--- config.mk ---
export PLATFORM = asap7
export DESIGN_NAME = alu_uart_ctrl
export DESIGN_NICKNAME = d
export VERILOG_FILES = /design/src/rtl/alu_uart_ctrl.sv
export SDC_FILE = /design/constraint.sdc
export NUM_CORES = 1
export LEC_CHECK = 0
export BUFFER_PORTS_ARGS = -buffer_cell BUFx2_ASAP7_75t_R
export CAP_MARGIN = 20
export CORE_MARGIN = 1.5
export CORE_UTILIZATION = 45
export CORNER = BC
export DETAILED_ROUTE_END_ITERATION = 10
export PLACE_DENSITY_LB_ADDON = 0.1
export SYNTH_ARGS = -nofsm -noshare
export SYNTH_HDL_FRONTEND = slang
export SYNTH_SLANG_ARGS = --single-unit
export TNS_END_PERCENT = 10
--- constraint.sdc ---
# times in ps, capacitances in fF
create_clock -name clk -period 280 [get_ports clk]
set_input_delay 28 -clock clk [delete_from_list [all_inputs] [get_ports clk]]
set_output_delay 28 -clock clk [all_outputs]
set_load 10 [all_outputs]
--- src/rtl/alu_uart_ctrl.sv ---
// alu_uart_ctrl: turns the UART byte stream (header/value pairs) into ALU
// operand/opcode register writes, then hands the ALU result to the UART
// transmitter with a start/done handshake. Aborts a stalled pair on a
// baud-tick timeout and flags unknown header bytes.
module alu_uart_ctrl #(
  parameter int                 NB_DATA       = 8,
  parameter int                 NB_OP         = 6,
  parameter logic [NB_DATA-1:0] HDR_A         = NB_DATA'(8'h08),
  parameter logic [NB_DATA-1:0] HDR_B         = NB_DATA'(8'h10),
  parameter logic [NB_DATA-1:0] HDR_OP        = NB_DATA'(8'h20),
  parameter int                 TIMEOUT_TICKS = 4096
) (
  input  logic               clk,
  input  logic               i_rst_n,
  input  logic               i_tick,
  input  logic [NB_DATA-1:0] i_rx_data,
  input  logic               i_rx_done,
  input  logic [NB_DATA-1:0] i_alu_result,
  input  logic               i_tx_done,
  output logic [NB_DATA-1:0] o_data_a,
  output logic [NB_DATA-1:0] o_data_b,
  output logic [NB_OP-1:0]   o_op,
  output logic [NB_DATA-1:0] o_tx_data,
  output logic               o_tx_start,
  output logic               o_busy,
  output logic               o_err
);

  localparam int CNT_W = $clog2(TIMEOUT_TICKS + 1);
  // The tick that brings the count to TIMEOUT_TICKS is the terminal one,
  // so the abort is decided while the counter still holds TIMEOUT_TICKS-1.
  localparam logic [CNT_W-1:0] CNT_LAST = CNT_W'(TIMEOUT_TICKS - 1);

  typedef enum logic [1:0] {
    IDLE     = 2'd0,
    WAIT_VAL = 2'd1,
    COMPUTE  = 2'd2,
    WAIT_TX  = 2'd3
  } state_t;

  typedef enum logic [1:0] {
    SEL_NONE = 2'd0,
    SEL_A    = 2'd1,
    SEL_B    = 2'd2,
    SEL_OP   = 2'd3
  } sel_t;

  state_t             state, state_next;
  sel_t               sel, sel_next;
  logic [CNT_W-1:0]   cnt, cnt_next;
  logic [NB_DATA-1:0] data_a_next, data_b_next, tx_data_next;
  logic [NB_OP-1:0]   op_next;
  logic               tx_start_next, busy_next, err_next;

  // State, selector and timeout counter registers.
  always_ff @(posedge clk or negedge i_rst_n) begin
    if (!i_rst_n) begin
      state <= IDLE;
      sel   <= SEL_NONE;
      cnt   <= '0;
    end else begin
      state <= state_next;
      sel   <= sel_next;
      cnt   <= cnt_next;
    end
  end

  // Next-state decode plus next values for every registered output.
  always_comb begin
    state_next    = state;
    sel_next      = sel;
    cnt_next      = cnt;
    data_a_next   = o_data_a;
    data_b_next   = o_data_b;
    op_next       = o_op;
    tx_data_next  = o_tx_data;
    tx_start_next = 1'b0;
    err_next      = 1'b0;

    case (state)
      IDLE: begin
        if (i_rx_done) begin
          cnt_next = '0;
          if (i_rx_data == HDR_A) begin
            sel_next   = SEL_A;
            state_next = WAIT_VAL;
          end else if (i_rx_data == HDR_B) begin
            sel_next   = SEL_B;
            state_next = WAIT_VAL;
          end else if (i_rx_data == HDR_OP) begin
            sel_next   = SEL_OP;
            state_next = WAIT_VAL;
          end else begin
            err_next = 1'b1;
          end
        end
      end

      WAIT_VAL: begin
        // A value byte wins over a coincident terminal tick.
        if (i_rx_done) begin
          sel_next   = SEL_NONE;
          state_next = IDLE;
          case (sel)
            SEL_A:   data_a_next = i_rx_data;
            SEL_B:   data_b_next = i_rx_data;
            SEL_OP: begin
              op_next    = i_rx_data[NB_OP-1:0];
              state_next = COMPUTE;
            end
            default: ;
          endcase
        end else if (i_tick) begin
          if (cnt == CNT_LAST) begin
            err_next   = 1'b1;
            sel_next   = SEL_NONE;
            cnt_next   = '0;
            state_next = IDLE;
          end else begin
            cnt_next = cnt + CNT_W'(1);
          end
        end
      end

      // The new opcode has been on o_op for one cycle; the ALU has settled.
      COMPUTE: begin
        tx_data_next  = i_alu_result;
        tx_start_next = 1'b1;
        state_next    = WAIT_TX;
      end

      WAIT_TX: begin
        if (i_tx_done) state_next = IDLE;
      end

      default: state_next = IDLE;
    endcase

    busy_next = (state_next == COMPUTE) || (state_next == WAIT_TX);
  end

  // Registered outputs; all clear on reset so the ALU and transmitter see zeros.
  always_ff @(posedge clk or negedge i_rst_n) begin
    if (!i_rst_n) begin
      o_data_a   <= '0;
      o_data_b   <= '0;
      o_op       <= '0;
      o_tx_data  <= '0;
      o_tx_start <= 1'b0;
      o_busy     <= 1'b0;
      o_err      <= 1'b0;
    end else begin
      o_data_a   <= data_a_next;
      o_data_b   <= data_b_next;
      o_op       <= op_next;
      o_tx_data  <= tx_data_next;
      o_tx_start <= tx_start_next;
      o_busy     <= busy_next;
      o_err      <= err_next;
    end
  end

endmodule
--- asap7_excerpts/config.mk ---
# Excerpt of asap7/config.mk
# A value set with ?= is a default, which the design's own settings replace.
export DONT_USE_CELLS          = *x1p*_ASAP7* *xp*_ASAP7*
export DONT_USE_CELLS          += SDF* ICG*
export IO_PLACER_H             ?= M4
export IO_PLACER_V             ?= M5
export PLACE_DENSITY ?= 0.60
export MIN_ROUTING_LAYER       ?= M2
export MIN_CLK_ROUTING_LAYER   ?= M4
export MAX_ROUTING_LAYER       ?= M7
--- asap7_excerpts/tech.lef ---
# Excerpt of asap7/lef/asap7_tech_1x_201209.lef
LAYER M2
  TYPE ROUTING ;
  DIRECTION HORIZONTAL ;
  WIDTH 0.018 ;
  PITCH 0.045 0.036 ;
END M2
LAYER M3
  TYPE ROUTING ;
  DIRECTION VERTICAL ;
  PITCH 0.036 ;
  WIDTH 0.018 ;
END M3
LAYER M4
  TYPE ROUTING ;
  DIRECTION HORIZONTAL ;
  PITCH 0.048 ;
  WIDTH 0.024 ;
END M4
LAYER M5
  TYPE ROUTING ;
  DIRECTION VERTICAL ;
  PITCH 0.048 ;
  WIDTH 0.024 ;
END M5
LAYER M6
  TYPE ROUTING ;
  DIRECTION HORIZONTAL ;
  PITCH 0.064 ;
  WIDTH 0.032 ;
END M6
LAYER M7
  TYPE ROUTING ;
  DIRECTION VERTICAL ;
  PITCH 0.064 ;
  WIDTH 0.032 ;
  TYPE ROUTING ;
  DIRECTION VERTICAL ;
END M7
# Excerpt of asap7/lef/asap7sc7p5t_28_R_1x_220121a.lef
SITE asap7sc7p5t
  CLASS CORE ;
  SIZE 0.054 BY 0.270 ;
END asap7sc7p5t
--- asap7_excerpts/setRC.tcl ---
# Excerpt of asap7/setRC.tcl
# kohm/um and fF/um, for estimates until the routed wires are extracted.
set_layer_rc -layer M2 -resistance 4.62311E-02 -capacitance 1.84542E-01
set_layer_rc -layer M3 -resistance 3.63251E-02 -capacitance 1.53955E-01
set_layer_rc -layer M4 -resistance 2.03083E-02 -capacitance 1.89434E-01
set_layer_rc -layer M5 -resistance 1.93005E-02 -capacitance 1.71593E-01
set_layer_rc -layer M6 -resistance 1.18619E-02 -capacitance 1.76146E-01
set_layer_rc -layer M7 -resistance 1.25311E-02 -capacitance 1.47030E-01
set_wire_rc -signal -resistance 3.23151E-02 -capacitance 1.73323E-01
set_wire_rc -clock -resistance 5.13971E-02 -capacitance 1.44549E-01
--- asap7_excerpts/cells.lib ---
/* An excerpt, not the whole library; the values are those that the flow read. Cells: for some kinds
   of gate, the type with the most instances after synthesis (run 1). It also covers part of the
   worst setup path after synthesis (run 1). Some of that path's arcs have their delay table, with
   only the index points near the path's slews and loads. All files have the units and conditions of
   the first. Other cells, attributes and tables are omitted. */
/* asap7/lib/NLDM/asap7sc7p5t_AO_RVT_FF_nldm_211120.lib.gz */
library (asap7sc7p5t_AO_RVT_FF_nldm_211120) {
  delay_model : table_lookup;
  capacitive_load_unit (1,ff);
  leakage_power_unit : "1pW";
  time_unit : "1ps";
  voltage_unit : "1V";
  nom_temperature : 0;
  nom_voltage : 0.77;
  operating_conditions (PVT_0P77V_0C) {
    process : 1;
    temperature : 0;
    voltage : 0.77;
  }
  cell (AO21x1_ASAP7_75t_R) {
    area : 0.08748;
    leakage_power () {
      value : 82.0151;
    }
    pin (Y) {
      direction : output;
      function : "(A1 * A2) + (B)";
      max_capacitance : 46.08;
    }
    pin (A1) {
      direction : input;
      capacitance : 0.620008;
      rise_capacitance : 0.620008;
      fall_capacitance : 0.611597;
    }
    pin (A2) {
      direction : input;
      capacitance : 0.634173;
      rise_capacitance : 0.634173;
      fall_capacitance : 0.634001;
    }
    pin (B) {
      direction : input;
      capacitance : 0.634463;
      rise_capacitance : 0.626818;
      fall_capacitance : 0.634463;
    }
  }
}
/* asap7/lib/NLDM/asap7sc7p5t_INVBUF_RVT_FF_nldm_220122.lib.gz */
library (asap7sc7p5t_INVBUF_RVT_FF_nldm_211120) {
  lu_table_template (delay_template_7x7_x1) {
    variable_1 : input_net_transition;
    variable_2 : total_output_net_capacitance;
  }
  cell (BUFx2_ASAP7_75t_R) {
    area : 0.0729;
    pin (Y) {
      direction : output;
      function : "A";
      max_capacitance : 92.16;
      timing () {
        related_pin : "A";
        timing_sense : positive_unate;
        timing_type : combinational;
        cell_rise (delay_template_7x7_x1) {
          index_1 ("10, 20");
          index_2 ("1.44, 2.88, 5.76");
          values ( \
            "14.375, 16.6819, 20.7855", \
            "17.1077, 19.4002, 23.4934" \
          );
        }
      }
    }
    pin (A) {
      direction : input;
      capacitance : 0.577042;
      rise_capacitance : 0.577042;
      fall_capacitance : 0.576706;
    }
  }
  cell (INVx1_ASAP7_75t_R) {
    area : 0.04374;
    leakage_power () {
      value : 32.6162;
    }
    pin (Y) {
      direction : output;
      function : "!A";
      max_capacitance : 46.08;
      timing () {
        related_pin : "A";
        timing_sense : negative_unate;
        timing_type : combinational;
        cell_fall (delay_template_7x7_x1) {
          index_1 ("10, 20");
          index_2 ("11.52, 23.04");
          values ( \
            "31.2557, 57.8164", \
            "34.4354, 61.0358" \
          );
        }
      }
    }
    pin (A) {
      direction : input;
      capacitance : 0.683716;
      rise_capacitance : 0.683678;
      fall_capacitance : 0.683716;
    }
  }
}
/* asap7/lib/NLDM/asap7sc7p5t_SIMPLE_RVT_FF_nldm_211120.lib.gz */
library (asap7sc7p5t_SIMPLE_RVT_FF_nldm_250407) {
  lu_table_template (delay_template_7x7) {
    variable_1 : input_net_transition;
    variable_2 : total_output_net_capacitance;
  }
  cell (NOR2x1_ASAP7_75t_R) {
    area : 0.08748;
    pin (Y) {
      direction : output;
      function : "(!A * !B)";
      max_capacitance : 46.08;
      timing () {
        related_pin : "B";
        timing_sense : negative_unate;
        timing_type : combinational;
        cell_rise (delay_template_7x7) {
          index_1 ("10, 20, 40");
          index_2 ("0.72, 1.44");
          values ( \
            "7.35075, 9.4301", \
            "9.11875, 11.9025", \
            "11.4874, 15.1058" \
          );
        }
      }
    }
    pin (A) {
      direction : input;
      capacitance : 1.08944;
      rise_capacitance : 1.05275;
      fall_capacitance : 1.08944;
    }
    pin (B) {
      direction : input;
      capacitance : 1.10419;
      rise_capacitance : 1.10419;
      fall_capacitance : 1.10223;
    }
  }
  cell (OR4x1_ASAP7_75t_R) {
    area : 0.10206;
    pin (Y) {
      direction : output;
      function : "(A) + (B) + (C) + (D)";
      max_capacitance : 46.08;
      timing () {
        related_pin : "D";
        timing_sense : positive_unate;
        timing_type : combinational;
        cell_fall (delay_template_7x7) {
          index_1 ("5, 10, 20");
          index_2 ("1.44, 2.88");
          values ( \
            "28.3551, 33.0621", \
            "29.148, 33.85", \
            "30.6621, 35.3639" \
          );
        }
      }
    }
    pin (A) {
      direction : input;
      capacitance : 0.65693;
      rise_capacitance : 0.65693;
      fall_capacitance : 0.65538;
    }
    pin (B) {
      direction : input;
      capacitance : 0.613645;
      rise_capacitance : 0.602144;
      fall_capacitance : 0.613645;
    }
    pin (C) {
      direction : input;
      capacitance : 0.612334;
      rise_capacitance : 0.599666;
      fall_capacitance : 0.612334;
    }
    pin (D) {
      direction : input;
      capacitance : 0.630443;
      rise_capacitance : 0.61667;
      fall_capacitance : 0.630443;
    }
  }
}
/* asap7/lib/NLDM/asap7sc7p5t_SEQ_RVT_FF_nldm_220123.lib */
library (asap7sc7p5t_SEQ_RVT_FF_nldm_220123) {
  lu_table_template (delay_template_7x7) {
    variable_1 : input_net_transition;
    variable_2 : total_output_net_capacitance;
  }
  cell (DFFASRHQNx1_ASAP7_75t_R) {
    area : 0.37908;
    leakage_power () {
      value : 190.671;
    }
    pin (QN) {
      direction : output;
      function : "IQN";
      max_capacitance : 46.08;
      timing () {
        related_pin : "CLK";
        timing_sense : non_unate;
        timing_type : rising_edge;
        cell_rise (delay_template_7x7) {
          index_1 ("5, 10");
          index_2 ("0.72, 1.44");
          values ( \
            "36.9439, 40.4758", \
            "38.459, 42.001" \
          );
        }
      }
    }
    pin (CLK) {
      direction : input;
      capacitance : 0.503152;
      rise_capacitance : 0.503152;
      fall_capacitance : 0.502958;
    }
    pin (D) {
      direction : input;
      capacitance : 0.623429;
      rise_capacitance : 0.623429;
      fall_capacitance : 0.620511;
    }
    pin (RESETN) {
      direction : input;
      capacitance : 0.802909;
      rise_capacitance : 0.802909;
      fall_capacitance : 0.800303;
    }
    pin (SETN) {
      direction : input;
      capacitance : 1.16446;
      rise_capacitance : 1.16211;
      fall_capacitance : 1.16446;
    }
    ff (IQN,IQNN) {
      clear : "!SETN";
      clocked_on : "CLK";
      next_state : "!D";
      preset : "!RESETN";
    }
  }
}
Word level (Yosys, flattened, before mapping)
Index checks and enable logic that the tools add are counted.

Input port bits: 21. Output and inout bits: 33. Flip-flop bits (word level): 50.

$add $sub $neg: 1. Reduce and logical (&&, ||, !) cells: 8. Eq/ne operators: 18. Multiplexer cells: 32.

Operators by type and width (count): $mux 13 (4); $mux 2 (16); $pmux 13 s2 (1); $add 13x1->13 const B (1); $eq 13x12->1 const B (1); $eq 2x2->1 const B (6); $reduce_and 3->1 (3); $eq 8x4->1 const B (1); $eq 8x5->1 const B (1); $eq 8x6->1 const B (1); $mux 1 (8); $pmux 2 s4 (1); $ne 2x2->1 const B (3); $ne 3x3->1 const B (2); $reduce_and 5->1 (1); $eq 2x1->1 const B (2); $ne 4x4->1 const B (1); $pmux 2 s2 (1); $reduce_and 4->1 (1); $logic_not 2->1 (1); $pmux 1 s2 (1); $reduce_bool 2->1 (1); $logic_or 1x1->1 (1).

Depth between registers and ports, before layout
Gate-level depths: netlist (run 1).

Depth after elaboration: 8. Gate-level depth with buffers: 7. Mapped depth without buffers: 5.

Worst setup path before layout (run 1)
No wires, ideal clock.

Path type: flip-flop to flip-flop. Start point: register, netlist name o_busy. End point: register cnt[8]. Period minus slack after synthesis: 192.0 ps. Buffers on the path: 1. Data required time: 265.4 ps. Setup time: 14.6 ps. Arrival time: 177.4 ps. Path slack: 88.0 ps. Cell stages (with the launch flop): 7. Cell sequence: DFFASRHQNx1 > BUFx2 > INVx1 > OR3x2 > OR4x1 > NOR2x1 > OR2x2.

RTL lines: end signal, assigned (line 64) `cnt <= cnt_next;`; end, declared (line 50) `logic [CNT_W-1:0] cnt, cnt_next;`.

Final worst setup path (run 1)
Start point: register cnt[0]. End point: register cnt[8].

Cells in the longest elaborated chain, start to end: 5.

Ends and longest elaborated chain: $add 13x1->13 or $eq 13x12->1 (tied branches) (line 120, 114); $mux 13 (*) (line 114) `if (cnt == CNT_LAST) begin`; $mux 13 (*) (line 113) `end else if (i_tick) begin`; $mux 13 (*) (line 101) `if (i_rx_done) begin`; $pmux 13 s2 (*) (line 80) `case (state)`.

Every way passes the cells marked *; elsewhere a longest branch is shown, timed or not. The select of a mux whose other input is x is not followed. A chain may end at the register's enable or synchronous reset.

Cells and area after synthesis (run 1), for the excerpt's cell types
Cells by type: DFFASRHQNx1 (count 49, area 18.575 µm²); INVx1 (count 49, area 2.143 µm²); AO21x1 (count 24, area 2.100 µm²); NOR2x1 (count 22, area 1.925 µm²); BUFx2 (count 9, area 0.656 µm²); OR4x1 (count 8, area 0.816 µm²); types not in the excerpt (20) (count 88, area 9.287 µm²); all cells (count 249, area 35.502 µm²).

Cell delays on the worst setup path before layout (run 1)
No wires, ideal clock.

Path type: flip-flop to flip-flop. Clock arrival at the launching flip-flop: 0.0 ps.

Arc by arc: DFFASRHQNx1 (timing arc CLK to QN, edge in and out rise to rise, input slew 0.0 ps, load capacitance 0.58 fF, arc delay 34.7 ps, arrival at the output 34.7 ps); BUFx2 (timing arc A to Y, edge in and out rise to rise, input slew 12.5 ps, load capacitance 4.22 fF, arc delay 19.3 ps, arrival at the output 54.0 ps); INVx1 (timing arc A to Y, edge in and out rise to fall, input slew 15.6 ps, load capacitance 12.31 fF, arc delay 34.9 ps, arrival at the output 88.8 ps); OR3x2 (timing arc C to Y, edge in and out fall to fall, input slew 61.5 ps, load capacitance 3.26 fF, arc delay 36.1 ps, arrival at the output 125.0 ps); OR4x1 (timing arc D to Y, edge in and out fall to fall, input slew 15.7 ps, load capacitance 1.74 fF, arc delay 31.0 ps, arrival at the output 156.0 ps); NOR2x1 (timing arc B to Y, edge in and out fall to rise, input slew 15.4 ps, load capacitance 0.57 fF, arc delay 7.8 ps, arrival at the output 163.8 ps); OR2x2 (timing arc B to Y, edge in and out rise to rise, input slew 9.8 ps, load capacitance 0.62 fF, arc delay 13.6 ps, arrival at the output 177.4 ps).

Arrival time: 177.4 ps. Data required time: 265.4 ps. Path slack: 88.0 ps.

==> impl_metrics.ini, run 1 <==
[placement]
placed_area_um2 = 42.62
dp_hpwl_um = 499.9
place_ws_ps = 80.98
gp_congestion = 0.5173
numPortBuffers = 53
dp.cells = 405

[clock_network]
clk_pin_slew_ps = 34
clockBufferDepth = 2
ctsHtreeMaxLevel = 2
cts_buffers = 5
cts.sinks = 49
postCtsSetupBuffers = 0
cts_tree = done
root_buffer = BUFx2
insertion_delay_ps = 43

[power]
vdd_drop_max_mv = 5.696
intPower_mw = 0.6287
power.share.clock = 0.120
power_switching_mw = 0.6008
p_sw_frac = 0.4887
pwr_density_cell_nw_per_um2 = 27530
p_comb_frac = 0.550
power.total_mw = 1.229
pwr-share-seq = 0.330
p_leak_nw = 20.79

[worst_setup_path]
path_buf_inv = 0
crit_arrival_ps = 237
crit_fanout = 6
critPathTopFamily = simple AND/OR/NAND/NOR gates
crit_type = flip-flop to flip-flop
crit_top_cell = OR4x1
worstPathRequired_ps = 310
cp_slowest_stage_delay_ps = 56
path_cells = OR4x1, OR4x1, OR4x1, NOR2x1, OR2x2
cp_slowest_cell = DFFASRHQNx1
crit_path_start_kind = flip-flop
crit_path_end_kind = flip-flop

[logic_synthesis]
synth.ff_latch_count = 49
async_reset_ff_frac = 1.000
syn_inst = 249
yosys.area.top_type = DFFASRHQNx1
synth_ff_type = DFFASRHQNx1
synth.distinct_cells = 26
yosysSeqAreaShare = 0.5232
synthTopCellsByCount = DFFASRHQNx1 (49), INVx1 (49), AO21x1 (24)
synthesis.area_um2 = 35.50
syn_area_per_cell_um2 = 0.1426
yosys.area.top_type_share = 0.5232
synthTopCellsByArea = DFFASRHQNx1 (52%), INVx1 (6.0%), AO21x1 (5.9%)
yosysWarnings = 1

[timing]
rsz0062_at_grt = false
worst_pin_slew_ps = 159.8
hold_slack_ps = 5.425
slew_headroom = 0.5006
min_period_ps = 206.2
setup_slack_ps = 73.85
setup_viol = 0
setup_tns_ps = 0
fin_skew_ps = 3.954
finalHoldViolCount = 0
report.final.slew_viol_count = 0
timing.final.crit_share = 0.7363
fmax_mhz = 4851

[finish]
fin_area_um2 = 44.66
nets = 386
drive_above_1_share = 0.3443
syn2layout_area_growth_pct = 25.79
instances_no_fill = 430
finish.utilization = 0.5837
diodes = 0

[floorplanning]
core_um2 = 76.52
die_height_um = 11.88
initial_core_util = 0.4640
dieArea_um2 = 141.2
dieWidth_um = 11.88
rows = 32
ios = 54

[drt]
routed_wl_um = 678
wire_per_inst_um = 1.577
first_pass_iters = 4
viasPerCell = 5.763
vias = 2478
drcViolationCount = 0
drt_iter0_drc = 40
ant_nets = 0

[global_route]
grtUsageTotal = 0.06088
grt_pass1_wl_um = 1106
overflow = 0
first_global_vias = 2356
grt_max_degree = 50

[run]
max-cap-violations = 0

[worst_hold_path]
hold_class = input port to flip-flop

[run_status]
status = complete, no violations
[layout by cell type (no fill, tap or decap), types with 8 or more instances in the layout]
| cell type | Yosys | final |
|---|---|---|
| AND2x2 | 15 | 15 |
| NOR2x1 | 22 | 22 |
| NAND2x1 | 13 | 13 |
| TIEHIx1 | 1 | 49 |
| OA21x2 | 16 | 16 |
| AND3x1 | 8 | 8 |
| BUFx2 | 9 | 75 |
| DFFASRHQNx1 | 49 | 49 |
| AO21x1 | 24 | 24 |
| OR4x1 | 8 | 8 |
| INVx1 | 49 | 49 |
[kinds of logic after synthesis]
| logic type | count (synthesis) | share of synthesized area |
|---|---|---|
| simple gates | 83 | 0.2197 |
| xor+xnor | 7 | 0.03162 |
| compound gates | 50 | 0.1413 |
| flops | 49 | 0.5232 |
| other cells | 1 | 0.001232 |
| buf+inv | 59 | 0.08296 |
[per-layer routing]
layer  vias to the layer above  routed length (um)  global-route usage
M7                           -                   0                   0
M6                           0                   0                   0
M5                           0                  31             0.01838
M4                          33                  67             0.03050
M3                         123                 317              0.1189
M2                        1353                 262              0.1314
M1                         969                   -                   -
[state kept, by name (all words and copies together) (netlist names)]
name and flops:
o_busy 1, o_tx_data 8, state 1, cnt 13, o_op 6, o_data_a 8, o_err 1, o_tx_start 1
sel 2, o_data_b 8
[worst min-delay path: cells and delay by family]
family	cells	cell delay, ps
buf+inv	2	22
compound gates	1	14
[worst paths after layout]
| check | startpoint | end | slack, ps | cells past startpoint |
|---|---|---|---|---|
| hold / removal | i_alu_result[4] | o_tx_data[4] | 5 | 3 |
| setup reg to reg | cnt[0] | cnt[8] | 74 | 5 |
| setup / recovery | cnt[0] | cnt[8] | 74 | 5 |
| max in group asynchronous | i_rst_n | o_op[5] | 236 | 1 |
| hold reg to reg | sel[0] | sel[0] | 44 | 1 |
| min in group asynchronous | i_rst_n | o_tx_data[4] | 9 | 1 |
[layout make-up]
| cell class | count | area, um2 |
|---|---|---|
| Fill cell | 457 | 31.86 |
| Sequential cell | 49 | 18.57 |
| Multi-Input combinational cell | 140 | 13.94 |
| Timing Repair Buffer | 71 | 5.190 |
| Inverter | 49 | 2.143 |
| Tie cell | 49 | 2.143 |
| Tap cell | 64 | 1.866 |
| Clock buffer | 6 | 0.5978 |
| Clock inverter | 2 | 0.2041 |
[power by group through the flow]
stage,Combinational [mW],Sequential (mW),Clock (mW)
floorplan,0.560,0.401,0
global placement,0.673,0.412,0
detailed placement,0.675,0.413,0
CTS,0.682,0.406,0.151
global route,0.704,0.411,0.157
finish,0.677,0.405,0.148
[what timing repair did]
action	CTS	global route
hold buffers	17	0
hold endpoints to repair	23	0
resized for setup	0	0
(Power assumes the default switching activity.)
==> run 2: changes to the inputs <==
- clock period: 280 -> 200 ps (I/O delays scaled with it)
==> impl_metrics.ini, run 2 (synthesis results as in run 1) <==
[worst_setup_path]
crit_arrival_ps = 220
crit_path_end_kind = flip-flop
crit_path_start_kind = flip-flop
worstPathRequired_ps = 228
crit_type = flip-flop to flip-flop
crit_fanout = 6
r2r_setup_slack_ps = 8

[global_route]
first_global_vias = 2310
grtUsageTotal = 0.06076
grt_pass1_wl_um = 1111
grt_max_degree = 50
overflow = 0

[drt]
vias = 2545
routed_wl_um = 687
wire_per_inst_um = 1.510
ant_nets = 0
drcViolationCount = 0
wl_m4_um = 65
drt_iter0_drc = 52
route.m3.wl_um = 324
viasPerCell = 5.593
wl_m2_um = 266
first_pass_iters = 2

[finish]
largest_reg_flops = 13
drive_above_1_share = 0.3862
finish.utilization = 0.6082
final_common_cell = BUFx2
diodes = 0
fillers = 491
multi_input_area_um2 = 13.94
nets = 411
seq_area_um2 = 18.57
syn2layout_area_growth_pct = 31.09
layout_common_cells = BUFx2 (89), INVx1 (49), DFFASRHQNx1 (49), TIEHIx1 (49), AO21x1 (24)
top_register = cnt

[clock_network]
cts_tree = done
cts.sinks = 49
root_buffer = BUFx2
clockBufferDepth = 2
insertion_delay_ps = 42
clk_pin_slew_ps = 33
cts_resized = 0
ctsHtreeMaxLevel = 2
cts_buffers = 5

[timing]
report.final.slew_viol_count = 0
fmax_mhz = 5219
fin_skew_ps = 4.514
finalHoldViolCount = 0
setup_tns_ps = 0
setup_slack_ps = 8.410
rsz0062_at_grt = false
timing.final.crit_share = 0.9579
hold_slack_ps = 1.151
slew_headroom = 0.4938
setup_viol = 0
min_period_ps = 191.6
worst_pin_slew_ps = 162.0

[power]
p_leak_nw = 22.89
vdd_drop_max_mv = 8.654
power.total_mw = 1.724
pwr_density_cell_nw_per_um2 = 37040

[floorplanning]
core_um2 = 76.52
ios = 54
rows = 32
die_height_um = 11.88
dieArea_um2 = 141.2
initial_core_util = 0.4640
dieWidth_um = 11.88

[run]
max-cap-violations = 0

[worst_hold_path]
hold_class = input port to async pin

[placement]
numPortBuffers = 53
gp_congestion = 0.5230
place_ws_ps = 11.61
dp_hpwl_um = 507.1

[run_status]
status = complete, no violations
run 2: timing repair:
| item | CTS | global route |
|---|---|---|
| hold endpoints to repair | 25 | 4 |
| hold buffers | 27 | 4 |
| setup buffers | 0 | 0 |
| endpoints found under the setup margin | 0 | 0 |
run 2: worst paths after layout:
check,startpoint,endpoint,cells after the start
max,cnt[3],cnt[7],5
min,i_rst_n,o_tx_data[4],1
max reg2reg,cnt[3],cnt[7],5
min reg2reg,sel[0],sel[0],1
max in group asynchronous,i_rst_n,o_op[1],1
min in group clk,i_tx_done,o_busy,4
run 2: stage by stage:
stage | cells | instance area [um2]
6_report | 455 | 46.54
5_1_grt | 455 | 46.54
4_1_cts | 451 | 46.25
3_5_place_dp | 416 | 43.58
3_3_place_gp | 416 | 43.58
2_1_floorplan | 297 | 37.60
run 2: critical path, stage by stage, from the launching register on:
cell         delay (ps)
DFFASRHQNx1          49
OR4x1                46
OR4x1                33
BUFx3                16
OR4x1                27
OAI21x1               7
run 2: layer usage:
metal / track usage / part of all wire
M7: 0 / 0
M6: 0 / 0
M5: 0.01897 / 0.045
M4: 0.02849 / 0.095
M3: 0.1158 / 0.47
M2: 0.1357 / 0.39
run 2: power by group:
| group | internal [mW] | switching (mW) | leakage (nW) | total [mW] |
|---|---|---|---|---|
| Combinational | 0.333 | 0.645 | 17.1 | 0.979 |
| Clock | 0.0632 | 0.120 | 0.484 | 0.183 |
| Sequential | 0.487 | 0.0749 | 5.35 | 0.562 |
run 2: area by class of cell:
class	instances	area share
Inverter	49	0.04605
Clock inverter	2	0.003446
Clock buffer	6	0.01159
Timing Repair Buffer	96	0.1541
Sequential cell	49	0.3991
Tap cell	64	0.04010
Multi-Input combinational cell	140	0.2995
Tie cell	49	0.04605
==> run 3: changes to the inputs <==
- CELL_PAD_IN_SITES_DETAIL_PLACEMENT: unset -> 0
- CELL_PAD_IN_SITES_GLOBAL_PLACEMENT: unset -> 1
- CORE_UTILIZATION: 45 -> 44
- HOLD_SLACK_MARGIN: unset -> 6.0
- PLACE_DENSITY: unset -> 0.85
- PLACE_DENSITY_LB_ADDON: 0.1 -> unset
==> impl_metrics.ini, run 3 (synthesis results as in run 1) <==
[run_status]
status = complete, no violations

[timing]
fin_skew_ps = 4.187
setup_viol = 0
finalHoldViolCount = 0
fmax_mhz = 5187
timing.final.crit_share = 0.9639
worst_pin_slew_ps = 81.76
rsz0062_at_grt = false
min_period_ps = 192.8
slew_headroom = 0.7445
setup_tns_ps = 0
report.final.slew_viol_count = 0

[drt]
drcViolationCount = 0
route.m3.wl_um = 341
routed_wl_um = 702
drt_iter0_drc = 63
ant_nets = 0
wire_per_inst_um = 1.510
wl_m4_um = 49
vias = 2665
route.top_layer_used = M5
viasPerCell = 5.731
wl_m2_um = 286
first_pass_iters = 3

[clock_network]
cts_tree = done
cts.sinks = 49
ctsHtreeMaxLevel = 2
clk_pin_slew_ps = 33
insertion_delay_ps = 42
root_buffer = BUFx2
cts_buffers = 5
clockBufferDepth = 2

[finish]
instances_no_fill = 465
top_register = cnt
nets = 421
finish.utilization = 0.6101
diodes = 0
drive_above_1_share = 0.4040
syn2layout_area_growth_pct = 33.10
final_common_cell = BUFx2
layout_common_cells = BUFx2 (100), INVx1 (49), DFFASRHQNx1 (49), TIEHIx1 (49), AO21x1 (24)
largest_reg_flops = 13

[global_route]
first_global_vias = 2509
grtUsageTotal = 0.06073
grt_pass1_wl_um = 1185
grt_max_degree = 26
overflow = 0

[power]
p_leak_nw = 23.25
power.total_mw = 1.717
vdd_drop_max_mv = 9.393
pwr_density_cell_nw_per_um2 = 36330

[placement]
numPortBuffers = 53
dp.cells = 416
gp_congestion = 0.5453
dp_hpwl_um = 518.8

[run]
max-cap-violations = 0

[worst_setup_path]
crit_arrival_ps = 223
crit_type = flip-flop to flip-flop
crit_path_start_kind = flip-flop
crit_fanout = 5
worstPathRequired_ps = 230
crit_path_end_kind = flip-flop

[worst_hold_path]
hold_class = input port to flip-flop

[floorplanning]
dieArea_um2 = 143.6
initial_core_util = 0.4584
ios = 54
dieWidth_um = 11.98
core_um2 = 77.45
rows = 32
die_height_um = 11.98
## run 3: cell count changes in the layout (fill, tap and decap cells not counted)
cell,change
OR4x1,-1
INVx3,-1
BUFx2,+11
BUFx8,-1
BUFx3,-1
OR4x2,+1
INVx4,+1
BUFx6f,+1
## run 3: power breakdown
group	switching (mW)	internal [mW]
logic	0.647	0.337
clock network	0.123	0.0476
registers	0.0759	0.487
## run 3: worst paths after layout
path / from / to / slack, ps / cells after the start
worst max register to register: cnt[3] / cnt[8] / 7 / 5
worst min-delay path: i_alu_result[6] / o_tx_data[6] / 11 / 4
worst min register to register: sel[0] / sel[0] / 44 / 1
max in group asynchronous: i_rst_n / o_data_a[3] / 143 / 5
min in group asynchronous: i_rst_n / cnt[8] / 16 / 5
worst max-delay path: cnt[3] / cnt[8] / 7 / 5
## run 3: worst max-delay path, cell delays in order, from the launching register on
cell and delay [ps]:
DFFASRHQNx1 49, OR4x2 42, OR4x1 35, OR4x1 32, NOR2x1 8, OR2x2 14
## run 3: stage by stage
| stage | area (um2) | setup slack (ps) | hold WS [ps] |
|---|---|---|---|
| after global routing | 47.25 | 2.562 | 8.861 |
| after CTS | 47.09 | 5.825 | 6.096 |
| after global placement | 43.64 | 11.49 | 34.87 |
| after detailed placement | 43.64 | 10.30 | 34.98 |
| after floorplan | 37.60 | 8.022 | 3.097 |
| final | 47.25 | 7.225 | 10.64 |
## run 3: layer usage
layer,vias to the layer above,global-route usage
M2,1466,0.1391
M7,-,0
M6,0,0
M5,0,0.01862
M4,33,0.01757
M3,127,0.1207
M1,1039,-
## run 3: what timing repair did
item | 4_1_cts | 5_1_grt
gates resized for setup | 0 | 1
hold buffers | 39 | 2
hold endpoints to repair | 55 | 5
setup buffers | 0 | 0
setup endpoints to repair | 0 | 1
## run 3: cell type report
class / count / area [um2]
tap: 64 / 1.866
sequential: 49 / 18.57
multi-input combinational: 140 / 13.95
timing repair buffer: 106 / 7.961
tie: 49 / 2.143
clock buffer: 6 / 0.4374
fill: 450 / 30.20
inverter: 49 / 2.143
clock inverter: 2 / 0.1750
